===== config.mk =====
export PLATFORM = asap7
export DESIGN_NAME = snake_score_capture
export DESIGN_NICKNAME = d
export VERILOG_FILES = /design/src/rtl/snake_pkg.sv /design/src/rtl/snake_segment_decoder.sv /design/src/rtl/snake_score_capture.sv
export SDC_FILE = /design/constraint.sdc
export NUM_CORES = 1
export LEC_CHECK = 0
export BUFFER_PORTS_ARGS = -buffer_cell BUFx4_ASAP7_75t_R
export CAP_MARGIN = 20
export CORE_ASPECT_RATIO = 0.6
export CORE_MARGIN = 2
export CORE_UTILIZATION = 56
export CORNER = WC
export CTS_CLUSTER_SIZE = 16
export DETAILED_ROUTE_END_ITERATION = 8
export PLACE_DENSITY_LB_ADDON = 0.12
export SLEW_MARGIN = 10
export SYNTH_ARGS = -nofsm -noshare
export SYNTH_HDL_FRONTEND = slang
export SYNTH_SLANG_ARGS = --single-unit

===== constraint.sdc =====
# times in ps, capacitances in fF
create_clock -name i_Clk -period 820 [get_ports i_Clk]
set_clock_uncertainty 15 [all_clocks]
set_input_delay 41 -clock i_Clk [delete_from_list [all_inputs] [get_ports i_Clk]]
set_output_delay 41 -clock i_Clk [all_outputs]
set_load 2 [all_outputs]

===== src/rtl/snake_pkg.sv =====
// Shared definitions for the seven-segment score readback path.
//   NUM_DIGITS  : digits per multiplexed frame
//   ACC_WIDTH   : internal width of the BCD-to-binary accumulator (holds 9999)
//   SEG_0..9    : active-high segment patterns, bit0=a .. bit6=g; the
//                 scoreboard encoder uses the same constants
//   state_t     : capture FSM state encoding
package snake_pkg;

  localparam int NUM_DIGITS = 4;
  localparam int ACC_WIDTH  = 14;

  localparam logic [6:0] SEG_0 = 7'h3F;
  localparam logic [6:0] SEG_1 = 7'h06;
  localparam logic [6:0] SEG_2 = 7'h5B;
  localparam logic [6:0] SEG_3 = 7'h4F;
  localparam logic [6:0] SEG_4 = 7'h66;
  localparam logic [6:0] SEG_5 = 7'h6D;
  localparam logic [6:0] SEG_6 = 7'h7D;
  localparam logic [6:0] SEG_7 = 7'h07;
  localparam logic [6:0] SEG_8 = 7'h7F;
  localparam logic [6:0] SEG_9 = 7'h6F;

  typedef enum logic [1:0] {
    COLLECT = 2'd0,
    CONVERT = 2'd1,
    PUBLISH = 2'd2
  } state_t;

endpackage


===== src/rtl/snake_segment_decoder.sv =====
// Combinational seven-segment pattern to BCD decoder.
//   pattern : 7-bit active-high segment pattern, bit0=a .. bit6=g
//   digit   : decoded BCD value (0 when the pattern is illegal)
//   legal   : high when pattern is one of the ten digit patterns
module snake_segment_decoder
  import snake_pkg::*;
(
  input  logic [6:0] pattern,
  output logic [3:0] digit,
  output logic       legal
);

  always_comb begin
    digit = 4'd0;
    legal = 1'b1;
    case (pattern)
      SEG_0:   digit = 4'd0;
      SEG_1:   digit = 4'd1;
      SEG_2:   digit = 4'd2;
      SEG_3:   digit = 4'd3;
      SEG_4:   digit = 4'd4;
      SEG_5:   digit = 4'd5;
      SEG_6:   digit = 4'd6;
      SEG_7:   digit = 4'd7;
      SEG_8:   digit = 4'd8;
      SEG_9:   digit = 4'd9;
      default: legal = 1'b0;
    endcase
  end

endmodule


===== src/rtl/snake_score_capture.sv =====
// Receiver for the multiplexed four-digit seven-segment score display.
// Reconstructs BCD frames, waits for STABLE_FRAMES identical complete frames,
// then converts to binary and publishes the score.
//   i_Clk          : system clock, rising edge
//   i_Rst_n        : asynchronous active-low reset
//   i_Segments     : segment pattern, bit0=a .. bit6=g
//   i_DigitSelect  : one-hot digit enable, bit3=thousands .. bit0=units
//   o_Score        : last published binary score (saturating)
//   o_ScoreValid   : one-cycle pulse when o_Score updates
//   o_Digits       : last published BCD digits, [15:12]=thousands
//   o_Error        : one-cycle pulse on a bad select or illegal pattern
//
// state   | meaning
// COLLECT | idle; publishes when a stable frame differs from o_Digits
// CONVERT | four BCD-to-binary steps, thousands digit first
// PUBLISH | o_Score/o_Digits just updated, o_ScoreValid high
module snake_score_capture
  import snake_pkg::*;
#(
  parameter int SCORE_WIDTH   = 14,
  parameter int STABLE_FRAMES = 2
) (
  input  logic                   i_Clk,
  input  logic                   i_Rst_n,
  input  logic [6:0]             i_Segments,
  input  logic [3:0]             i_DigitSelect,
  output logic [SCORE_WIDTH-1:0] o_Score,
  output logic                   o_ScoreValid,
  output logic [15:0]            o_Digits,
  output logic                   o_Error
);

  localparam logic [3:0]  STABLE_CNT = 4'(STABLE_FRAMES);
  localparam logic [31:0] SCORE_MAX  = (SCORE_WIDTH >= 32) ? 32'hFFFF_FFFF
                                       : ((32'd1 << SCORE_WIDTH) - 32'd1);

  logic [6:0]           seg_q;
  logic [3:0]           sel_q;
  logic [3:0]           dec_digit;
  logic                 dec_legal;
  logic [15:0]          frame_buf, frame_next, prev_frame, snapshot;
  logic [3:0]           mask, mask_next;
  logic [3:0]           stable_cnt;
  logic                 published;
  logic [ACC_WIDTH-1:0] acc, acc_next;
  logic [1:0]           step;
  logic [3:0]           cur_digit;
  logic [31:0]          final_ext;
  logic                 sample_ok, sample_err, frame_done, publish_go;
  state_t               state, state_next;

  snake_segment_decoder u_decoder (
    .pattern (seg_q),
    .digit   (dec_digit),
    .legal   (dec_legal)
  );

  always_ff @(posedge i_Clk or negedge i_Rst_n) begin
    if (!i_Rst_n) begin
      seg_q <= '0;
      sel_q <= '0;
    end else begin
      seg_q <= i_Segments;
      sel_q <= i_DigitSelect;
    end
  end

  // An all-zero select is display blanking and is neither stored nor an error.
  always_comb begin
    sample_ok  = $onehot(sel_q) && dec_legal;
    sample_err = (sel_q != 4'd0) && !sample_ok;
    mask_next  = mask | sel_q;
    frame_next = frame_buf;
    for (int i = 0; i < NUM_DIGITS; i++) begin
      if (sel_q[i]) frame_next[i*4 +: 4] = dec_digit;
    end
    frame_done = sample_ok && (mask_next == 4'hF);
  end

  always_ff @(posedge i_Clk or negedge i_Rst_n) begin
    if (!i_Rst_n) begin
      frame_buf  <= '0;
      mask       <= '0;
      prev_frame <= '0;
      stable_cnt <= '0;
      o_Error    <= 1'b0;
    end else begin
      o_Error <= sample_err;
      if (sample_err) begin
        mask       <= '0;
        stable_cnt <= '0;
      end else if (sample_ok) begin
        frame_buf <= frame_next;
        if (frame_done) begin
          mask       <= '0;
          prev_frame <= frame_next;
          if (frame_next == prev_frame)
            stable_cnt <= (stable_cnt >= STABLE_CNT) ? stable_cnt : stable_cnt + 4'd1;
          else
            stable_cnt <= 4'd1;
        end else begin
          mask <= mask_next;
        end
      end
    end
  end

  // A frame that saturated the counter while busy is picked up here on the
  // first COLLECT cycle, because the counter stays saturated.
  assign publish_go = (state == COLLECT) && (stable_cnt == STABLE_CNT) &&
                      (!published || (prev_frame != o_Digits));

  always_ff @(posedge i_Clk or negedge i_Rst_n) begin
    if (!i_Rst_n) state <= COLLECT;
    else          state <= state_next;
  end

  always_comb begin
    state_next = state;
    case (state)
      COLLECT: if (publish_go) state_next = CONVERT;
      CONVERT: if (step == 2'd3) state_next = PUBLISH;
      PUBLISH: state_next = COLLECT;
      default: state_next = COLLECT;
    endcase
  end

  always_comb begin
    o_ScoreValid = (state == PUBLISH);
  end

  always_comb begin
    cur_digit = snapshot[{2'd3 - step, 2'b00} +: 4];
    acc_next  = ACC_WIDTH'(acc * ACC_WIDTH'(10)) + ACC_WIDTH'(cur_digit);
    final_ext = 32'(acc_next);
  end

  // Outputs load on the last conversion edge so they are stable while
  // o_ScoreValid is high in PUBLISH.
  always_ff @(posedge i_Clk or negedge i_Rst_n) begin
    if (!i_Rst_n) begin
      snapshot  <= '0;
      acc       <= '0;
      step      <= '0;
      published <= 1'b0;
      o_Score   <= '0;
      o_Digits  <= '0;
    end else if (publish_go) begin
      snapshot <= prev_frame;
      acc      <= '0;
      step     <= '0;
    end else if (state == CONVERT) begin
      acc  <= acc_next;
      step <= step + 2'd1;
      if (step == 2'd3) begin
        o_Score   <= (final_ext > SCORE_MAX) ? '1 : final_ext[SCORE_WIDTH-1:0];
        o_Digits  <= snapshot;
        published <= 1'b1;
      end
    end
  end

endmodule

==> results of run 1 <==
==> metrics by stage <==
stage,hold WS (ps),setup slack (ps),utilization (%),total power (uW),cell area (um^2)
2_1_floorplan,-2.25,25.5,-,147,112
3_3_place_gp,44.5,27.8,62.5,154,117
3_5_place_dp,44.6,12.8,62.5,155,117
4_1_cts,11.1,8.79,67.3,311,126
5_1_grt,13.2,6.17,67.4,321,126
6_report,12.9,29.3,67.4,311,126
==> registers in the layout (all words and copies together), names as in the netlist <==
name	flops
frame_buf	16
o_Digits	16
prev_frame	16
snapshot	16
o_Score	14
acc	13
seg_q	7
mask	4
sel_q	4
stable_cnt	4
state	2
step	2
o_Error	1
published	1
==> synth_stat cells (4+ instances only) <==
cell type    instances
AO221x1              5
OA31x2               9
AO22x1               5
OR3x1               29
INVx1               84
BUFx2               32
XNOR2x1              7
OAI21x1             27
XNOR2x2             33
AO21x1              18
NAND2x1             88
AOI21x1              9
OA211x2             13
DFFASRHQNx1        116
AND3x1              17
NOR2x1              28
OR5x1                5
AND5x1               4
OA21x2              86
XOR2x2              22
BUFx6f               7
AND2x2              27
BUFx3                6
AND4x1               5
OR2x2               28
OR4x1               11
==> cell usage in the layout (no fill, tap or decap), types with 7 or more instances in the layout <==
cell type / instances
OR3x1: 29
BUFx10: 20
NAND2x1: 88
AO21x1: 18
OAI21x1: 27
OR2x2: 28
AOI21x1: 9
NOR2x1: 28
DFFASRHQNx1: 116
TIEHIx1: 116
AND2x2: 27
BUFx2: 76
OA31x2: 9
XOR2x2: 22
XNOR2x1: 7
INVx1: 83
OA21x2: 86
OA211x2: 13
OR4x1: 11
XNOR2x2: 33
AND3x1: 16
BUFx4: 44
==> critical path, delay by kind of cell, from the launching register on <==
family,cells,cell delay [ps]
and+or+nand+nor,6,287
AOI/OAI and AO/OA,5,192
DFF,1,135
adders and majority gates,1,57
xor gates and xnor gates,1,38
buffers and inverters,1,31
==> kinds of logic after synthesis <==
logic type,synth area share [%]
DFF,41.0
adders and majority gates,0.693
other,0.0408
AOI/OAI and AO/OA,20.5
buffers and inverters,7.25
and+or+nand+nor,21.2
xor gates and xnor gates,9.36
==> cell type report <==
cell class | instances | area (um^2)
multi-input combinational | 503 | 55.5
fill | 930 | 61.2
sequential | 116 | 44.0
tie | 116 | 5.07
timing repair buffer | 124 | 10.6
inverter | 84 | 3.69
tap | 78 | 2.27
clock buffer | 26 | 4.96
clock inverter | 5 | 0.408
==> where the power goes <==
| group | internal (uW) | switching, uW | leakage (uW) |
|---|---|---|---|
| Clock | 98.9 | 54.8 | 0.107 |
| Sequential | 95.2 | 9.62 | 0.226 |
| Combinational | 28.7 | 22.3 | 1.25 |
==> timing repair <==
action | CTS | global route
hold buffers | 48 | 0
endpoints found under the setup margin | 0 | 3
endpoints found under the hold margin | 76 | 0
setup buffers | 0 | 3
==> metal layers <==
metal	global-route usage, %	wire (um)
M2	23.6	953
M3	14.3	935
M4	2.76	310
M5	1.71	32
M6	0	0
M7	0	0
==> final timing paths <==
path	startpoint	end	cells past startpoint
worst max-delay path	step[1]	acc[12]	14
worst min-delay path	i_Rst_n	seg_q[6]	5
worst max register to register	step[1]	acc[12]	14
worst min register to register	published	published	1
max in group asynchronous	i_Rst_n	seg_q[3]	5
min in group i_Clk	i_Segments[5]	seg_q[5]	5
==> results.md, run 1 <==
| Step | Item | Reported |
|---|---|---|
| floorplan | DIE HEIGHT | 14.7 um |
| hold path | Class of the most critical hold timing path | in -> async |
| setup path | Data arrival, critical path | 865 ps |
| synthesis | Part of the Yosys area used for sequential elements | 41.0% |
| synthesis | Synthesized flop and latch total | 116 |
| timing | RSZ-0062 raised after global routing | no |
| floorplan | Die area | 322 um^2 |
| setup path | Critical path's most frequent cell | OA211x2 |
| global route | Global-route usage over all layers | 8.59% |
| timing | Achievable clock frequency | 1.26 GHz |
| setup path | Critical-path top delay cell | DFFASRHQNx1 |
| synthesis | Number of unique standard cell types used by synthesis | 42 |
| power | Static leakage | 1.59 uW |
| status | Outcome | complete, no violations |
| synthesis | Mean instance size in the synthesized netlist | 0.143 um^2 |
| global route | Largest net degree at the start of global routing | 66 |
| clock tree | Clock transition time at the flip-flop clock pins of the worst setup and hold paths | 22 ps |
| routing | Vias after detailed routing | 7,701 |
| synthesis | Fraction of synthesis flops using an asynchronous set or reset pin | 100% |
| clock tree | CTS tree | done |
| clock tree | CTS max path bufs | 2 |
| cells and area | Share of post-route cells with drive strength above 1 | 39.5% |
| cells and area | Number of non-filler instances in the completed layout | 1,052 |
| cells and area | Net total in the final layout | 978 |
| timing | Max-slew headroom at the worst pin | 26.4% |
| setup path | Critical path fanouts, max | 8 |
| setup path | Worst Setup Path Type | reg -> reg |
| setup path | Biggest cell delay along the critical path | 135 ps |
| place | Sum of net half-perimeters after detailed placement | 1640 um |
| setup path | Critical path capture point type | flip-flop |
| setup path | Cell Chain, Critical Path | NAND2x1 > OA211x2 > NOR2x1 > OR2x2 > FAx1 > INVx1 > AOI21x1 > AO21x1 > AND4x1 > OA211x2 > AND5x1 > AND3x2 > XOR2x2 > OA21x2 |
| setup path | Data required time of the worst path | 894 ps |
| floorplan | Cell Rows | 39 |
| timing | Shortest period the worst path allows | 791 ps |
| timing | Setup violators final | 0 |
| setup path | Minimum setup slack among reg-to-reg paths | 29 ps |
| routing | Final wirelength | 2230 um |
| power | P per Cell Area | 2460 nW/um^2 |
| synthesis | Area share of the leading cell type in the synthesized netlist | 41.0% |
| global route | Wire length of the first global-routing pass | 3560 um |
| routing | Drt initial violations | 212 |
| routing | Antenna-violating nets left | 0 |
| synthesis | Cell types with the largest area share after synthesis | DFFASRHQNx1 (41%), OA21x2 (8.2%), NAND2x1 (7.2%), XNOR2x2 (4.9%), INVx1 (3.4%) |
| power | Worst ir drop on vdd | 1.33 mV |
| synthesis | Number of synthesis warnings | 1 |
| synthesis | Syn Inst Count | 751 |
| global route | Grt total ovfl | 0 |
| floorplan | Starting Density | 57.2% |
| timing | Endpoints failing hold | 0 |
| clock tree | Cts bufs inserted | 17 |
| synthesis | Post-synthesis cell type with the largest combined area | DFFASRHQNx1 |
| clock tree | Insertion delay of the later-clocked pin in the worst-skew pair | 124 ps |
| floorplan | Die span in x | 21.9 um |
| floorplan | Number of primary I/O pins | 45 |
| clock tree | TritonCTS sink count | 116 |
| timing | Slew of the pin with the lowest slew margin | 236 ps |
| clock tree | Depth of the CTS H-tree | 4 |
| routing | Number of remaining DRC errors | 0 |
| timing | Post-Route Setup TNS | 0 ps |
| timing | Number of max-slew violations in the final report | 0 |
| global route | Vias in the first global route | 6,740 |
| place | Port buffer count | 44 |
| synthesis | Leading register cell type out of synthesis | DFFASRHQNx1 |
| timing | Final worst path period share | 96.4% |
| floorplan | Total core area | 188 um^2 |
| cells and area | Diode insertion count for antenna repair | 0 |
| routing | Vias/cell | 7.32 |
| flow run | Max capacitance violation total | 0 |
| routing | Average wire per cell in the routed design | 2.12 um |
| place | Count of placed standard cells including taps | 970 |
| synthesis | Summed instance area of the synthesized netlist | 107 um^2 |
| cells and area | Layout area overhead | 17.8% |
| place | Global placement routability congestion | 0.621 |
| routing | Number of detailed-route iterations in the first pass | 4 |
| clock tree | Root buffer selected by CTS | BUFx4 |
| setup path | Critical path startpoint category | flip-flop |
No activity file was read; power rests on OpenSTA's default activity.
==> run 2: changes to the inputs <==
--- a/config.mk
+++ b/config.mk
@@ -7,9 +7,8 @@
 export LEC_CHECK = 0
 export BUFFER_PORTS_ARGS = -buffer_cell BUFx4_ASAP7_75t_R
 export CAP_MARGIN = 20
-export CORE_ASPECT_RATIO = 0.6
 export CORE_MARGIN = 2
-export CORE_UTILIZATION = 56
+export CORE_UTILIZATION = 67
 export CORNER = WC
 export CTS_CLUSTER_SIZE = 16
 export DETAILED_ROUTE_END_ITERATION = 8
==> constraint.sdc (replaced) <==
# times in ps, capacitances in fF
create_clock -name i_Clk -period 940 [get_ports i_Clk]
set_clock_uncertainty 15 [all_clocks]
set_input_delay 47 -clock i_Clk [delete_from_list [all_inputs] [get_ports i_Clk]]
set_output_delay 47 -clock i_Clk [all_outputs]
set_load 2 [all_outputs]
==> run 2 against run 1 <==
  * Via count fell by 2.9%
  * Count of clock-buffer cells in the layout fell by 6
  * Setup slack improved by 77 ps
  * Worst hold slack got worse by 9.3 ps
  * Clock power fell by 17%
  * Cell count fell by 0.67%
  * Sequential cell count did not move
  * Largest power group unchanged
==> results.md, run 2 (synthesis results as in run 1) <==
| Step | Item | Reported | Delta |
|---|---|---|---|
| global route | GR peak layer | M3 |  |
| timing | RSZ-0062 raised after global routing | no |  |
| setup path | Critical-path top delay cell | DFFASRHQNx1 |  |
| floorplan | Starting Density | 68.7% | +11 points |
| global route | M3 demand-to-capacity share in global routing | 20.6% | +6.3 points |
| clock tree | Insertion delay of the later-clocked pin in the worst-skew pair | 127 ps | +3 ps |
| floorplan | Number of primary I/O pins | 45 | unchanged |
| clock tree | Depth of the CTS H-tree | 4 | unchanged |
| cells and area | Net total in the final layout | 956 | -2.2% |
| clock tree | Clock transition time at the flip-flop clock pins of the worst setup and hold paths | 23 ps | +2 ps |
| floorplan | Total core area | 156 um^2 | -17% |
| floorplan | Die area | 277 um^2 | -14% |
| floorplan | DIE HEIGHT | 16.7 um | +13% |
| clock tree | Root buffer selected by CTS | BUFx4 |  |
| power | Clock share of power | 48.2% | -1.2 points |
| timing | Endpoints failing hold | 0 | unchanged |
| setup path | Critical path's most frequent cell | OA211x2 |  |
| flow run | Max capacitance violation total | 0 | unchanged |
| setup path | Data arrival, critical path | 906 ps | +41 ps |
| power | Worst ir drop on vdd | 1.20 mV | -9.6% |
| timing | Hold slack | 3.59 ps | -9.27 ps |
| power | P per Cell Area | 2110 nW/um^2 | -14% |
| global route | Vias in the first global route | 6,898 | +2.3% |
| power | Switching part of the total | 30.6% | +2.7 points |
| floorplan | Cell Rows | 46 | +18% |
| timing | Setup violators final | 0 | unchanged |
| routing | Number of remaining DRC errors | 0 | unchanged |
| timing | Final worst path period share | 88.7% | -7.7 points |
| setup path | Worst Setup Path Type | reg -> reg |  |
| setup path | Critical path fanouts, max | 14 | +6 |
| clock tree | Cts bufs inserted | 17 | unchanged |
| floorplan | Die span in x | 16.7 um | -24% |
| routing | Vias after detailed routing | 7,474 | -2.9% |
| power | Combinational share of power | 16.7% | about the same |
| cells and area | Most frequent cells in the layout | DFFASRHQNx1 (116), TIEHIx1 (116), NAND2x1 (88), OA21x2 (86), INVx1 (83) |  |
| clock tree | TritonCTS sink count | 116 | unchanged |
| routing | Vias/cell | 7.15 | -2.3% |
| clock tree | CTS max path bufs | 2 | unchanged |
| routing | Antenna-violating nets left | 0 | unchanged |
| power | Static leakage | 1.54 uW | -2.8% |
| routing | Number of detailed-route iterations in the first pass | 4 | unchanged |
| timing | Setup slack after layout | 106 ps | +76.7 ps |
| clock tree | CTS tree | done |  |
| cells and area | Diode insertion count for antenna repair | 0 | unchanged |
| timing | Number of max-slew violations in the final report | 0 | unchanged |
| cells and area | Share of post-route cells with drive strength above 1 | 38.1% | -1.4 points |
| global route | Wire length of the first global-routing pass | 3440 um | -3.5% |
| cells and area | Layout area overhead | 16.9% |  |
| setup path | Critical path startpoint category | flip-flop |  |
| place | Sum of net half-perimeters after detailed placement | 1480 um | -9.8% |
| routing | Final wirelength | 2140 um | -4.2% |
| power | Cell internal power dissipation | 182 uW | -18% |
| routing | Average wire per cell in the routed design | 2.05 um | -3.5% |
| setup path | Cell Chain, Critical Path | NAND2x1 > OA211x2 > NOR2x1 > OR2x2 > FAx1 > INVx1 > AOI21x1 > AO21x1 > AND4x1 > OA211x2 > AND5x1 > AND3x1 > AOI221x1 > AOI211x1 |  |
| global route | Global-route usage over all layers | 9.44% | +0.85 points |
| power | Net switching power | 80.9 uW | -6.7% |
| setup path | Biggest cell delay along the critical path | 154 ps | +18 ps |
| place | Port buffer count | 44 | unchanged |
| timing | Post-Route Setup TNS | 0 ps | unchanged |
| routing | Drt initial violations | 245 | +16% |
| setup path | Data required time of the worst path | 1012 ps | +118 ps |
| place | Placement Setup Slack | 116 ps | +103 ps |
| global route | M2 demand-to-capacity share in global routing | 19.8% | -3.8 points |
| global route | Grt total ovfl | 0 | unchanged |
| global route | M4 usage | 2.59% | -0.18 points |
| power | Flop pwr share | 35.1% | +1.4 points |
| timing | Max-slew headroom at the worst pin | 28.1% | +1.7 points |
| status | Outcome | complete, no violations |  |
| hold path | Class of the most critical hold timing path | in -> async |  |
| timing | Slew of the pin with the lowest slew margin | 230 ps | -5.53 ps |
| place | Global placement routability congestion | 0.582 | -6.2% |
| global route | Largest net degree at the start of global routing | 83 | +26% |
| setup path | Critical path capture point type | flip-flop |  |
| timing | Achievable clock frequency | 1.20 GHz | -5.2% |
| timing | Shortest period the worst path allows | 834 ps | +43.3 ps |
==> run 2: cell count changes in the layout (fill, tap and decap cells not counted), sizes merged <==
| cell | change |
|---|---|
| BUF | -28 |
| INV | +4 |
| CKINVDC | +3 |
==> run 2: path summary, 6_finish.rpt <==
path                       depth (start not counted)       endpoint              from  slack, ps
max in group asynchronous                          4  prev_frame[5]           i_Rst_n        815
hold reg to reg                                    1        mask[3]           mask[3]         68
setup / recovery                                  14    o_Score[13]           step[1]        106
hold / removal                                     4   o_Digits[13]           i_Rst_n          4
min in group i_Clk                                 5       sel_q[0]  i_DigitSelect[0]         22
setup reg to reg                                  14    o_Score[13]           step[1]        106
==> run 2: layout make-up <==
type | instances | area, um^2
repair buffers | 102 | 8.85
clock inverters | 12 | 1.72
fillers | 685 | 30.8
flip-flops and latches | 116 | 44.0
well taps | 92 | 2.68
clock buffers | 20 | 3.98
multi-input cells | 503 | 55.5
tie cells | 116 | 5.07
inverters | 84 | 3.69
==> run 2: power by group through the flow <==
| stage | registers (uW) | clock network [uW] | logic (uW) |
|---|---|---|---|
| 2_1_floorplan | 91.7 | 0 | 36.4 |
| 3_3_place_gp | 94.0 | 0 | 39.8 |
| 3_5_place_dp | 94.2 | 0 | 40.5 |
| 4_1_cts | 92.7 | 128 | 43.6 |
| 5_1_grt | 93.4 | 133 | 46.2 |
| 6_report | 92.9 | 128 | 44.3 |
==> run 2: stage by stage <==
stage                     area (um^2)  std cells  util (%)  power [uW]
final                             125       1045      80.3         265
after global routing              125       1045      80.3         272
after CTS                         125       1045      80.3         264
after detailed placement          116        966      74.4         135
after global placement            116        966      74.4         134
after floorplan                   112        866         -         128
==> run 2: layer usage <==
| metal | vias up | wire [um] |
|---|---|---|
| M7 | - | 0 |
| M6 | 0 | 1 |
| M5 | 2 | 65 |
| M4 | 80 | 216 |
| M3 | 521 | 1170 |
| M2 | 4133 | 686 |
| M1 | 2738 | - |
==> run 2: repair_timing <==
| item | CTS | global route |
|---|---|---|
| hold endpoints to repair | 93 | 0 |
| setup buffers | 0 | 0 |
| hold buffers | 47 | 0 |
| setup endpoints to repair | 0 | 0 |
==> run 2: critical path: cells and delay by family (launching register included) <==
kind	cells	cell delay, ps
simple gates	6	289
compound gates	6	235
flops	1	154
fa+ha+maj	1	67
buf+inv	1	34
